$ cat src/rtl/fetch_unit.sv
// -----------------------------------------------------------------------------
// fetch_unit
//
// Instruction-fetch stage of the riscv32 pipeline. Holds the fetch PC, drives
// it to the branch predictor, issues one instruction-memory request at a time
// over a valid/ready handshake, and presents the fetched instruction together
// with the prediction that was used for it to the decode stage. EX-stage
// redirects replace the fetch PC; any memory response that a redirect made
// stale is absorbed and discarded.
//
// Parameters
//   RESET_PC        first fetch address after reset
//
// Ports
//   clk             pipeline clock
//   rst             synchronous, active-low reset
//   PC_now          current fetch PC, to the predictor
//   taken_predict   predictor direction for PC_now
//   PC_predict      predictor target for PC_now
//   PC              instruction-memory request address
//   Inst_Req_Valid  request valid
//   Inst_Req_Ready  memory accepts the request
//   Instruction     response data
//   Inst_Valid      response valid
//   Inst_Ready      fetch accepts the response
//   redirect_valid  EX correction pulse (ignored while idle after reset)
//   redirect_pc     corrected fetch target
//   if_valid        IF/ID entry valid
//   if_ready        decode accepts the entry
//   if_pc           PC of the entry
//   if_inst         instruction of the entry
//   if_pred_taken   predicted direction used for the entry
//   if_pred_pc      predicted next PC for the entry
// -----------------------------------------------------------------------------
module fetch_unit #(
  parameter logic [31:0] RESET_PC = 32'h0000_0000
) (
  input  logic        clk,
  input  logic        rst,

  output logic [31:0] PC_now,
  input  logic        taken_predict,
  input  logic [31:0] PC_predict,

  output logic [31:0] PC,
  output logic        Inst_Req_Valid,
  input  logic        Inst_Req_Ready,
  input  logic [31:0] Instruction,
  input  logic        Inst_Valid,
  output logic        Inst_Ready,

  input  logic        redirect_valid,
  input  logic [31:0] redirect_pc,

  output logic        if_valid,
  input  logic        if_ready,
  output logic [31:0] if_pc,
  output logic [31:0] if_inst,
  output logic        if_pred_taken,
  output logic [31:0] if_pred_pc
);

  typedef enum logic [1:0] {
    S_IDLE = 2'd0,
    S_REQ  = 2'd1,
    S_WAIT = 2'd2,
    S_HOLD = 2'd3
  } state_e;

  state_e      state_q, state_d;
  logic [31:0] pc_q, pc_d;
  logic [31:0] npc_q, npc_d;
  logic        kill_q, kill_d;
  logic [31:0] inst_q, inst_d;
  logic        pred_taken_q, pred_taken_d;

  // Sequential PC increment; wraps modulo 2^32 by construction.
  function automatic logic [31:0] pc_plus4(input logic [31:0] pc);
    return pc + 32'd4;
  endfunction

  // Control state and the fetch PC are reset.
  always_ff @(posedge clk) begin
    if (!rst) begin
      state_q      <= S_IDLE;
      pc_q         <= RESET_PC;
      kill_q       <= 1'b0;
      pred_taken_q <= 1'b0;
    end else begin
      state_q      <= state_d;
      pc_q         <= pc_d;
      kill_q       <= kill_d;
      pred_taken_q <= pred_taken_d;
    end
  end

  // Datapath holding registers are only meaningful once written in the
  // handshake that fills them, so they carry no reset.
  always_ff @(posedge clk) begin
    npc_q  <= npc_d;
    inst_q <= inst_d;
  end

  always_comb begin
    state_d      = state_q;
    pc_d         = pc_q;
    npc_d        = npc_q;
    kill_d       = kill_q;
    inst_d       = inst_q;
    pred_taken_d = pred_taken_q;

    case (state_q)
      S_IDLE: begin
        // Redirects are not honoured here; the first request goes out next.
        state_d = S_REQ;
      end

      S_REQ: begin
        if (Inst_Req_Ready) begin
          // Predictor output belongs to the PC being handed to memory now.
          pred_taken_d = taken_predict;
          npc_d        = taken_predict ? PC_predict : pc_plus4(pc_q);
          state_d      = S_WAIT;
          if (redirect_valid) begin
            // The request already left with the old address; its response
            // must be swallowed when it returns.
            kill_d = 1'b1;
            pc_d   = redirect_pc;
          end
        end else if (redirect_valid) begin
          // Nothing has been sampled by memory yet, so just retarget.
          pc_d = redirect_pc;
        end
      end

      S_WAIT: begin
        if (Inst_Valid) begin
          if (kill_q || redirect_valid) begin
            kill_d  = 1'b0;
            state_d = S_REQ;
            if (redirect_valid) begin
              pc_d = redirect_pc;
            end
          end else begin
            inst_d  = Instruction;
            state_d = S_HOLD;
          end
        end else if (redirect_valid) begin
          kill_d = 1'b1;
          pc_d   = redirect_pc;
        end
      end

      S_HOLD: begin
        // A redirect drops the entry even if decode accepts it this cycle.
        if (redirect_valid) begin
          pc_d    = redirect_pc;
          state_d = S_REQ;
        end else if (if_ready) begin
          pc_d    = npc_q;
          state_d = S_REQ;
        end
      end

      default: begin
        state_d = S_IDLE;
      end
    endcase
  end

  assign PC_now         = pc_q;
  assign PC             = pc_q;
  assign Inst_Req_Valid = (state_q == S_REQ);
  assign Inst_Ready     = (state_q == S_WAIT);

  assign if_valid       = (state_q == S_HOLD);
  assign if_pc          = pc_q;
  assign if_inst        = inst_q;
  assign if_pred_taken  = pred_taken_q;
  assign if_pred_pc     = npc_q;

endmodule

$ cat config.mk
export PLATFORM = ihp-sg13g2
export DESIGN_NAME = fetch_unit
export DESIGN_NICKNAME = d
export VERILOG_FILES = /design/src/rtl/fetch_unit.sv
export SDC_FILE = /design/constraint.sdc
export NUM_CORES = 1
export LEC_CHECK = 0
export ABC_AREA = 1
export BUFFER_PORTS_ARGS = -buffer_cell sg13g2_buf_2
export CELL_PAD_IN_SITES_DETAIL_PLACEMENT = 0
export CELL_PAD_IN_SITES_GLOBAL_PLACEMENT = 1
export CORE_AREA = 22 22 198 201
export DETAILED_ROUTE_END_ITERATION = 10
export DIE_AREA = 0 0 220 223
export PLACE_DENSITY_LB_ADDON = 0.1
export SYNTH_ARGS = -nofsm -noshare
export SYNTH_HDL_FRONTEND = slang
export SYNTH_SLANG_ARGS = --single-unit
$ cat constraint.sdc
create_clock -name clk -period 3 [get_ports clk]
set_clock_uncertainty 0.1 [all_clocks]
set_input_delay 0.3 -clock clk [delete_from_list [all_inputs] [get_ports clk]]
set_output_delay 0.3 -clock clk [all_outputs]
set_load 0.02 [all_outputs]
---- Word level (Yosys, flattened, before mapping) ----
Index checks and enable logic that the tools add are counted.
word-level totals
  register bits after elaboration ......... 100
  bits in latches ......................... 0
  RAM bits ................................ 0
  memory bits (read-only) ................. 0
  bits of input ports ..................... 103
  output and inout bits ................... 164
  logic and storage cells ................. 42
  memories ................................ 0
cells by class
  add/subtract/negate cells ............... 1
  multiply operators ...................... 0
  divide/modulo/power cells ............... 0
  magnitude comparators ................... 0
  eq/ne operators ......................... 7
  shift-type cells ........................ 0
  mux-type cells .......................... 18
  bitwise gates (word level) .............. 1
  reduce and logical (&&, ||, !) cells .... 9
operators with widths
  cell                     count
  $mux W32                 6
  $pmux W32 S3             1
  $add A32 B3 Y32 const B  1
  $reduce_and A3 Y1        4
  $mux W2                  5
  $pmux W2 S4              1
  $ne A3 B2 Y1 const B     2
  $eq A2 B2 Y1 const B     2
  $mux W1                  4
  $reduce_bool A3 Y1       1
  $eq A2 B1 Y1 const B     1
  $logic_not A2 Y1         1
  $ne A2 B1 Y1 const B     1
  $ne A2 B2 Y1 const B     1
  $pmux W1 S2              1
  $reduce_and A2 Y1        1
  $reduce_bool A2 Y1       1
  $logic_or A1 B1 Y1       1
  $not A1 Y1               1

---- Depth between registers and ports, before layout ----
Gate-level depths: netlist of the first run.
  depth after elaboration ................. 4
  mapped depth ............................ 16
  depth with buffers taken out ............ 16

---- Least setup slack after synthesis of the first run ----
No wires, ideal clock.
  path kind ............................... register to register
  from .................................... register pc_q[2], in the netlist PC[2]
  to ...................................... register npc_q[29], in the netlist if_pred_pc[29]
  setup time .............................. 128 ps
  arrival ................................. 2424 ps
  required time ........................... 2772 ps
  path slack .............................. 348 ps
  cell stages (with the launch flop) ...... 15
  buffers on the path ..................... 0
  period minus slack after synthesis ...... 2652 ps
  cells stage by stage .................... dfrbpq_1 nand3_1 nor3_2 nand4_1 nor3_2 nand4_1 nor3_2 nand4_1 nor3_2 nand4_1 nor2_2 nand2_2 nor2_2 a21oi_1 o21ai_1
on the way
  longest elaborated chain between the ends .. 2
ends and longest elaborated chain
  what                    RTL line  source
  from (decl)             71        logic [31:0] pc_q, pc_d;
  from (signal assigned)  91        pc_q <= pc_d;
  $add A32 B3 Y32         79        return pc + 32'd4;
  $mux W32                122       npc_d = taken_predict ? PC_predict : pc_plus4(pc_q);
  to (signal assigned)    100       npc_q <= npc_d;
  to (decl)               72        logic [31:0] npc_q, npc_d;
No other way between the ends.
A chain may end at the register's enable or synchronous reset.

---- Worst setup path after layout of the first run ----
  from .................................... register pc_q[3], in the netlist PC[3]
  to ...................................... register npc_q[29], in the netlist if_pred_pc[29]
Same word-level chain as after synthesis.

==> results of run 1 <==
==> worst reg2reg max path, stage by stage (launching register included) <==
cell and delay [ns]:
dfrbpq_1 0.25, nand3_1 0.17, nor3_2 0.17, nand4_1 0.20, nor3_2 0.20, nand4_1 0.13
buf_2 0.12, nor3_2 0.14, nand4_1 0.15, buf_4 0.11, nor3_2 0.16, nand4_1 0.15
buf_2 0.12, nor2_2 0.07, nand2_2 0.07, nor2_2 0.09, a21oi_1 0.08, o21ai_1 0.08
==> logic make-up after synthesis <==
group | Yosys count | synth area share
flip-flops | 100 | 0.5373
multiplexers | 32 | 0.06368
other | 1 | 0.0007960
buffers and inverters | 126 | 0.09412
AO/OA/AOI/OAI | 155 | 0.1623
AND/OR/NAND/NOR | 147 | 0.1403
XOR/XNOR | 1 | 0.001592
==> metal layers <==
layer	part of all wire	GRT usage
Metal5	0	0
Metal4	0.0069	0.0009199
Metal3	0.48	0.1220
Metal2	0.51	0.1642
==> synthesized netlist by cell type <==
master,n,area (um^2)
a22oi_1,29,314.6
a21oi_1,69,626.0
buf_1,94,682.2
nand2_2,1,10.89
xnor2_1,1,14.52
nand4_1,5,54.43
tiehi,1,7.258
o21ai_1,53,480.8
nor2_2,2,21.77
nor3_1,3,27.22
a221oi_1,4,58.06
and3_1,1,12.70
dfrbpq_1,100,4899
nand2b_1,13,117.9
inv_1,31,168.7
nor3_2,5,81.65
nor2b_1,33,299.4
mux2_1,32,580.6
nand3_1,20,181.4
inv_2,1,7.258
nand2_1,37,268.5
nor2_1,23,166.9
and2_1,4,36.29
==> report_power, final <==
| part | internal, mW | switching [mW] | total [mW] |
|---|---|---|---|
| sequential | 2.24 | 0.158 | 2.40 |
| combinational | 0.411 | 0.563 | 0.974 |
| clock | 0.810 | 0.420 | 1.23 |
| total | 3.46 | 1.14 | 4.60 |
==> final cells by class <==
class                   instances  share of cell area
clock buffers                  17             0.05871
inverters                      32             0.01379
multi-input cells             335              0.2629
flip-flops and latches        100              0.3838
tie cells                     100             0.05687
clock inverters                12            0.005118
repair buffers                316              0.2188
==> timing repair <==
item                       CTS  global route
setup buffers                2             5
gates resized for setup      0             0
setup endpoints to repair    5             8
pin swaps                    2             3
==> worst paths after layout <==
check	start	to	slack (ns)	cells after the start
max	PC[3]	if_pred_pc[29]	0.31	17
min	PC_predict[1]	if_pred_pc[1]	0.09	3
max reg2reg	PC[3]	if_pred_pc[29]	0.31	17
min reg2reg	kill_q	kill_q	0.22	2
==> state kept, by name, indices dropped and copies added (netlist names) <==
signal / flops
PC: 32
if_inst: 32
if_pred_pc: 32
state_q: 2
if_pred_taken: 1
kill_q: 1
==> out/results.ini, run 1 <==
[outcome]
status=complete, but fails checks
violations=fanout limit

[layout]
n_fill_cell=1999
final_cells=912
regArea_mm2=0.004899
drive_above_1_share=0.3268
area_growth_pct=39.95
multi_input_area_mm2=0.003355
utilization=0.4089
final_cell_mix=buf_2 (271), dfrbpq_1 (100), tiehi (100)
antennaDiodeCount=0
final_common_cell=buf_2
final_nets=1005
fin_area_mm2=0.01276

[critical_path]
cpLargestDelayFamily=simple AND/OR/NAND/NOR gates
path_cells=nand3_1 -> nor3_2 -> nand4_1 -> nor3_2 -> nand4_1 -> buf_2 -> nor3_2 -> nand4_1 -> buf_4 -> nor3_2 -> nand4_1 -> buf_2 -> nor2_2 -> nand2_2 -> nor2_2 -> a21oi_1 -> o21ai_1
crit_type=reg2reg
required_ns=3.07
critPathMaxFanout=7
worst-path-buf-inv=3
crit_path_end_kind=register
start_kind=register
critical-path-slowest-cell=dfrbpq_1
arrival_ns=2.76
max_stage_delay_ns=0.25

[yosys]
seq_area_frac_synth=0.5373
syn_area_mm2=0.009119
syn_inst=562
ys_ff_latch=100
synth.avg_cell_area_um2=16.23
synth_cell_types=23
yosysWarnings=1

[sta]
worstMarginPinSlew_ns=0.3455
fin_crit_ns=2.689
fanout_violations=1
setup_slack_ns=0.3108
fin_crit_sh=0.8964
rsz0062_at_grt=false
fmax_mhz=371.9
slew_headroom=0.8622
finalSetupViolCount=0
slew_viol_final=0
final.setup.tns_ns=0
hold_slack_ns=0.08509
final-hold-violation-count=0

[power_and_ir_drop]
p_leak_nw=1224
power_per_cell_area_mw_per_mm2=360.7
total_power_mw=4.604
irDropWorstVdd_uv=5220

[grt]
grt_pass1_vias=4986
grt_max_degree=17
grt_pass1_wl_um=37920
grt_overflow=0
antenna_found_initial=0
grtUsageTotal=0.07058

[clock_network]
cts_tree=done
clock_path_buffers=2
h-tree-depth=4
path_clk_slew_ns=0.03
clock_latency_ns=0.30
numCtsBuffers=17
postCtsHoldBufs=0
cts-root-buf=buf_8
cts_sinks=100

[floorplan]
coreArea_mm2=0.03121
tapCellCount=0
die_h_um=223
placement_rows=47
die-width_um=220
ios=267
dieArea_mm2=0.04906
initial_core_util=0.2922

[routing]
post_drt_wl_per_cell_um=29.09
ant_nets=0
metal4WireLength_um=182
vias=4642
route.metal3.wl_um=12710
wl_um=26530
viasPerCell=5.090
drc=0
dr.pass1.iters=4
detail_route.iter0.violations=119
drt-metal2-wl_um=13640

[place]
hpwl_um=22300
port_buffers=266
placed_cells=876
pre_cts_ws_ns=-0.04697
gp_congestion=0.5940
dpl-instance-area_mm2=0.01189

[flow_run]
drv_cap=0

[hold_path]
holdCritPathClass=in2reg

(Power assumes the default switching activity.)
==> run 2, diff against run 1 <==
--- a/config.mk
+++ b/config.mk
@@ -9,9 +9,9 @@
 export BUFFER_PORTS_ARGS = -buffer_cell sg13g2_buf_2
 export CELL_PAD_IN_SITES_DETAIL_PLACEMENT = 0
 export CELL_PAD_IN_SITES_GLOBAL_PLACEMENT = 1
-export CORE_AREA = 22 22 198 201
+export CORE_AREA = 20 20 196 199
 export DETAILED_ROUTE_END_ITERATION = 10
-export DIE_AREA = 0 0 220 223
+export DIE_AREA = 0 0 216 219
 export PLACE_DENSITY_LB_ADDON = 0.1
 export SYNTH_ARGS = -nofsm -noshare
 export SYNTH_HDL_FRONTEND = slang
==> run 2 against run 1 <==
Against the previous run:
- the flow still finishes with violations (fanout limit)
- first-iteration DRC count grew 42%
- utilization up 0.78 points
- combinational power decreased by 1%
- final area decreased by 0.27%
- maximum frequency down 3.7%
- final cell count is 0.44% lower
- flip-flop and latch count is the same
- sequential power about the same
- die area down 3.6%
- register-to-register slack got worse by 0.10 ns
- largest cell class unchanged
==> out/results.ini, run 2 (synthesized netlist as in run 1, its figures left out) <==
[place]
hpwl_um=21790  ; -2.2%
port_buffers=266  ; unchanged
pre_cts_ws_ns=-0.06316  ; -0.01619 ns
gp_congestion=0.6128  ; +3.2%

[clock_network]
cts_sinks=100  ; unchanged
clock_latency_ns=0.30  ; about the same
postCtsHoldBufs=0  ; unchanged
clock_path_buffers=2  ; unchanged
numCtsBuffers=17  ; unchanged
h-tree-depth=4  ; unchanged
cts_tree=done
cts-root-buf=buf_8
path_clk_slew_ns=0.03  ; about the same

[power_and_ir_drop]
power_per_cell_area_mw_per_mm2=360.9  ; about the same
total_power_mw=4.593  ; -0.22%
p_clk_frac=0.269  ; about the same
p_int_mw=3.460  ; about the same
netSwitchingFraction=0.2465  ; -0.001444
p_leak_nw=1172  ; -4.2%
pwr-share-seq=0.522  ; about the same
p_sw_mw=1.132  ; -0.80%
irDropWorstVdd_uv=7984  ; +53%
combPwrFrac=0.210  ; -0.002

[grt]
grt_use_metal4=0.0004697  ; -0.0004502
grt_util_metal2=0.1675  ; +0.003298
grt_max_degree=17  ; unchanged
grtUsageTotal=0.07205  ; +0.001468
antenna_found_initial=0  ; unchanged
grt_pass1_wl_um=37590  ; -0.85%
grt_pass1_vias=4966  ; -0.40%
grt.busiest_layer=Metal2
use_metal3=0.1248  ; +0.002878
grt_overflow=0  ; unchanged

[critical_path]
r2r-end=if_pred_pc[31]
arrival_ns=2.87  ; +0.11 ns
required_ns=3.08  ; about the same
start_kind=register
crit_type=reg2reg
rrSetupSlack_ns=0.21  ; -0.10 ns
r2r-start=PC[2]
crit_path_end_kind=register
crit_path_end=if_pred_pc[31]
worstSetupStartpoint=PC[2]
critPathMaxFanout=8  ; +1
r2r_cells=16  ; -1

[routing]
dr.pass1.iters=4  ; unchanged
ant_nets=0  ; unchanged
drc=0  ; unchanged
detail_route.iter0.violations=169  ; +42%
post_drt_wl_per_cell_um=28.67  ; -1.4%
vias=4664  ; +0.47%
viasPerCell=5.137  ; +0.92%
wl_um=26040  ; -1.9%

[sta]
finalSetupViolCount=0  ; unchanged
slew_viol_final=0  ; unchanged
setup_slack_ns=0.2070  ; -0.1038 ns
fin_crit_sh=0.9310  ; +0.03460
fin_crit_ns=2.793  ; +0.1038 ns
fanout_violations=1  ; unchanged
final-hold-violation-count=0  ; unchanged
fmax_mhz=358.0  ; -3.7%
worstMarginPinSlew_ns=0.3880  ; +0.04253 ns
slew_headroom=0.8452  ; -0.01696

[layout]
final_common_cell=buf_2
antennaDiodeCount=0  ; unchanged
final_cell_mix=buf_2 (268), dfrbpq_1 (100), tiehi (100)
multi_input_area_mm2=0.003355  ; unchanged
area_growth_pct=39.57
final_nets=1001  ; -0.40%
drive_above_1_share=0.3249  ; -0.001865
n_fill_cell=1989  ; -0.50%
regArea_mm2=0.004899  ; unchanged

[floorplan]
die_h_um=219  ; -1.8%
ios=267  ; unchanged
placement_rows=46  ; -2.1%
dieArea_mm2=0.04730  ; -3.6%
tapCellCount=0  ; unchanged
coreArea_mm2=0.03055  ; -2.1%
die-width_um=216  ; -1.8%
initial_core_util=0.2985  ; +0.006352

[outcome]
violations=fanout limit
status=complete, but fails checks

[flow_run]
drv_cap=0  ; unchanged

[hold_path]
holdCritPathClass=in2reg

## run 2: cell count changes in the layout (fill, tap and decap cells not counted), sizes merged
cell	delta
buf	-4
## run 2: worst min path at each step
| stage | from | endpoint | cells past startpoint |
|---|---|---|---|
| floorplan | kill_q | kill_q | 2 |
| global placement | kill_q | kill_q | 2 |
| detailed placement | if_pred_taken | if_pred_taken | 2 |
| CTS | PC_predict[0] | if_pred_pc[0] | 3 |
| global route | Instruction[19] | if_inst[19] | 2 |
| finish | PC_predict[0] | if_pred_pc[0] | 3 |
## run 2: layout make-up
| type | instances | share of cell area |
|---|---|---|
| Timing Repair Buffer | 312 | 0.2167 |
| Multi-Input combinational cell | 335 | 0.2636 |
| Clock buffer | 17 | 0.05887 |
| Tie cell | 100 | 0.05702 |
| Clock inverter | 12 | 0.005132 |
| Sequential cell | 100 | 0.3849 |
| Inverter | 32 | 0.01383 |
## run 2: worst max-delay path, stage by stage, from the launching register on
cell	delay, ns
dfrbpq_1	0.27
nand3_1	0.22
nor3_2	0.19
nand4_1	0.15
buf_2	0.11
nor3_2	0.15
nand4_1	0.21
nor3_2	0.17
nand4_1	0.22
nor3_2	0.18
nand4_1	0.15
buf_4	0.13
nor3_2	0.11
nand3_1	0.13
nand2b_1	0.06
nand3_1	0.07
nand2_1	0.04
## run 2: power groups by stage
| stage | sequential, mW | clock [mW] | combinational (mW) |
|---|---|---|---|
| 2_1_floorplan | 2.56 | 0 | 0.367 |
| 3_3_place_gp | 2.41 | 0 | 0.984 |
| 3_5_place_dp | 2.42 | 0 | 0.976 |
| 4_1_cts | 2.40 | 1.27 | 0.982 |
| 5_1_grt | 2.43 | 1.31 | 1.04 |
| 6_report | 2.40 | 1.23 | 0.963 |
## run 2: per-layer routing
layer,wire length [um],share of wire
Metal2,13290,0.51
Metal3,12480,0.48
Metal4,265,0.010
Metal5,0,0
## run 2: per-stage QoR
step	utilization	TNS, ns	hold WS, ns	std cells	area, um^2
floorplan	-	0	0.1863	661	9838
global placement	0.3888	0	0.2023	875	11880
detailed placement	0.3888	-0.1695	0.2068	875	11880
CTS	0.4159	0	0.06057	906	12700
global route	0.4167	-0.1182	0.05007	908	12730
finish	0.4167	0	0.07845	908	12730
## run 2: repair_timing
item	CTS	global route
setup buffers	2	2
setup endpoints to repair	5	6
pin swaps	3	3
resized for setup	0	0
hold endpoints to repair	0	0
==> run 3, diff against run 2 <==
--- a/config.mk
+++ b/config.mk
@@ -9,9 +9,9 @@
 export BUFFER_PORTS_ARGS = -buffer_cell sg13g2_buf_2
 export CELL_PAD_IN_SITES_DETAIL_PLACEMENT = 0
 export CELL_PAD_IN_SITES_GLOBAL_PLACEMENT = 1
-export CORE_AREA = 20 20 196 199
+export CORE_AREA = 20 20 223 175
 export DETAILED_ROUTE_END_ITERATION = 10
-export DIE_AREA = 0 0 216 219
+export DIE_AREA = 0 0 243 195
 export PLACE_DENSITY_LB_ADDON = 0.1
 export SYNTH_ARGS = -nofsm -noshare
 export SYNTH_HDL_FRONTEND = slang
==> run 3 against run 2 <==
Against the previous run:
- utilization down 0.10 points
- maximum frequency up 1.6%
- the run still ends with fanout limit unresolved
- sequential power about the same
- final area about the same
- die area up 0.17%
- clock power about the same
- largest power group unchanged
- combinational power down 0.5%
- highest routed layer unchanged
- flip-flop and latch count unchanged
- largest cell class unchanged
- count of clock-buffer cells in the layout unchanged
- first-iteration DRC count down 0.59%
- sequential share of layout area about the same
- worst hold slack worse by 0.0026 ns
==> out/results.ini, run 3 (synthesized netlist as in run 1, its figures left out) <==
[outcome]
status=complete, but fails checks
violations=fanout limit

[grt]
grt_max_degree=17  ; unchanged
grt_pass1_wl_um=38340  ; +2.0%
grtUsageTotal=0.07243  ; +0.0003797
antenna_found_initial=0  ; unchanged
grt_pass1_vias=4943  ; -0.46%
grt_overflow=0  ; unchanged

[routing]
post_drt_wl_per_cell_um=28.64  ; -0.10%
vias=4553  ; -2.4%
viasPerCell=5.009  ; -2.5%
wl_um=26040  ; about the same
drc=0  ; unchanged
dr.pass1.iters=4  ; unchanged
detail_route.iter0.violations=168  ; -0.59%
ant_nets=0  ; unchanged

[critical_path]
arrival_ns=2.81  ; -0.06 ns
crit_path_end_kind=register
r2r-start=PC[2]
required_ns=3.06  ; -0.02 ns
start_kind=register
r2r-end=if_pred_pc[29]
rrSetupSlack_ns=0.25  ; +0.04 ns
r2r_cells=16  ; unchanged
crit_type=reg2reg
critPathMaxFanout=8  ; unchanged

[floorplan]
placement_rows=40  ; -13%
dieArea_mm2=0.04739  ; +0.17%
die_h_um=195  ; -11%
initial_core_util=0.2977  ; -0.0007782
die-width_um=243  ; +13%
ios=267  ; unchanged
coreArea_mm2=0.03063  ; +0.26%
tapCellCount=0  ; unchanged

[power_and_ir_drop]
irDropWorstVdd_uv=5132  ; -36%
netSwitchingFraction=0.2451  ; -0.001399
p_clk_frac=0.267  ; -0.002
p_int_mw=3.459  ; about the same
total_power_mw=4.584  ; -0.21%
p_sw_mw=1.124  ; -0.78%
pwr-share-seq=0.524  ; +0.002
combPwrFrac=0.209  ; about the same
p_leak_nw=1179  ; +0.57%
power_per_cell_area_mw_per_mm2=360.1  ; -0.22%

[hold_path]
holdCritPathClass=in2reg
worstHoldStart=PC_predict[2]
min_to=if_pred_pc[2]
whs_path_depth=3  ; unchanged

[clock_network]
h-tree-depth=4  ; unchanged
numCtsBuffers=17  ; unchanged
path_clk_slew_ns=0.03  ; about the same
clock_latency_ns=0.31  ; about the same
cts-root-buf=buf_8
cts_sinks=100  ; unchanged
postCtsHoldBufs=0  ; unchanged
clock_path_buffers=2  ; unchanged
cts_tree=done

[layout]
area_growth_pct=39.59  ; about the same
multi_input_area_mm2=0.003355  ; unchanged
n_fill_cell=2000  ; +0.55%
utilization=0.4156  ; -0.001027
drive_above_1_share=0.3245  ; -0.0003574
final_nets=1002  ; +0.10%
antennaDiodeCount=0  ; unchanged
final_common_cell=buf_2
regArea_mm2=0.004899  ; unchanged
final_cell_mix=buf_2 (269), dfrbpq_1 (100), tiehi (100)

[sta]
fmax_mhz=363.9  ; +1.6%
worstMarginPinSlew_ns=0.4107  ; +0.02263 ns
fanout_violations=1  ; unchanged
slew_headroom=0.8362  ; -0.009025
slew_viol_final=0  ; unchanged
fin_crit_ns=2.748  ; -0.04458 ns
final-hold-violation-count=0  ; unchanged
finalSetupViolCount=0  ; unchanged
fin_crit_sh=0.9161  ; -0.01486

[place]
gp_congestion=0.5765  ; -5.9%
hpwl_um=21810  ; about the same
port_buffers=266  ; unchanged

[flow_run]
drv_cap=0  ; unchanged

==> run 3: per-stage QoR <==
stage | cell area, um^2 | setup WS [ns] | hold WS (ns) | std cells | TNS, ns
after floorplan | 9838 | 0.3483 | 0.1863 | 661 | 0
after global placement | 11860 | 0.04945 | 0.2020 | 873 | 0
after detailed placement | 11860 | -0.08741 | 0.2103 | 873 | -0.3236
after CTS | 12690 | 0.1025 | 0.05590 | 904 | 0
after global routing | 12730 | -0.009969 | 0.01936 | 909 | -0.01511
final | 12730 | 0.2516 | 0.07590 | 909 | 0
==> run 3: layout make-up <==
class	count	area share
clock buffer	17	0.05887
clock inverter	12	0.005131
inverter	32	0.01383
multi-input combinational	335	0.2635
sequential	100	0.3848
tie	100	0.05701
timing repair buffer	313	0.2168
==> run 3: how the worst max path moves through the flow <==
stage               cells past startpoint  start  slack [ns]             end
finish                                 16  PC[2]        0.25  if_pred_pc[29]
global route                           16  PC[2]       -0.01  if_pred_pc[31]
CTS                                    14  PC[2]        0.10  if_pred_pc[29]
detailed placement                     14  PC[2]       -0.09  if_pred_pc[29]
global placement                       14  PC[2]        0.05  if_pred_pc[31]
floorplan                              14  PC[2]        0.35  if_pred_pc[29]
==> run 3: power groups by stage <==
stage | combinational [mW] | sequential (mW) | clock (mW)
floorplan | 0.367 | 2.56 | 0
global placement | 0.981 | 2.41 | 0
detailed placement | 0.974 | 2.42 | 0
CTS | 0.979 | 2.41 | 1.26
global route | 1.05 | 2.44 | 1.31
finish | 0.958 | 2.40 | 1.23
==> run 3: per-layer routing <==
layer	part of all wire	vias to the layer above	GRT usage	routed length, um
Metal5	0	-	0	0
Metal4	0.0023	0	0	60
Metal3	0.47	15	0.1232	12120
Metal2	0.53	2010	0.1708	13860
Metal1	-	2528	-	-
==> run 3: what timing repair did <==
| action | in CTS | in global routing |
|---|---|---|
| endpoints found under the setup margin | 5 | 7 |
| gates resized for setup | 0 | 0 |
| setup buffers | 2 | 5 |
| pin swaps | 3 | 4 |
==> run 3: worst max-delay path: stages, from the launching register on <==
cell      delay, ns
dfrbpq_1       0.27
nand3_1        0.22
nor3_2         0.17
nand4_1        0.21
nor3_2         0.20
nand4_1        0.16
buf_2          0.12
nor3_2         0.14
nand4_1        0.20
nor3_2         0.17
nand4_1        0.12
buf_2          0.12
nor2_2         0.07
nand2_2        0.07
nor2_2         0.09
a21oi_1        0.08
o21ai_1        0.09
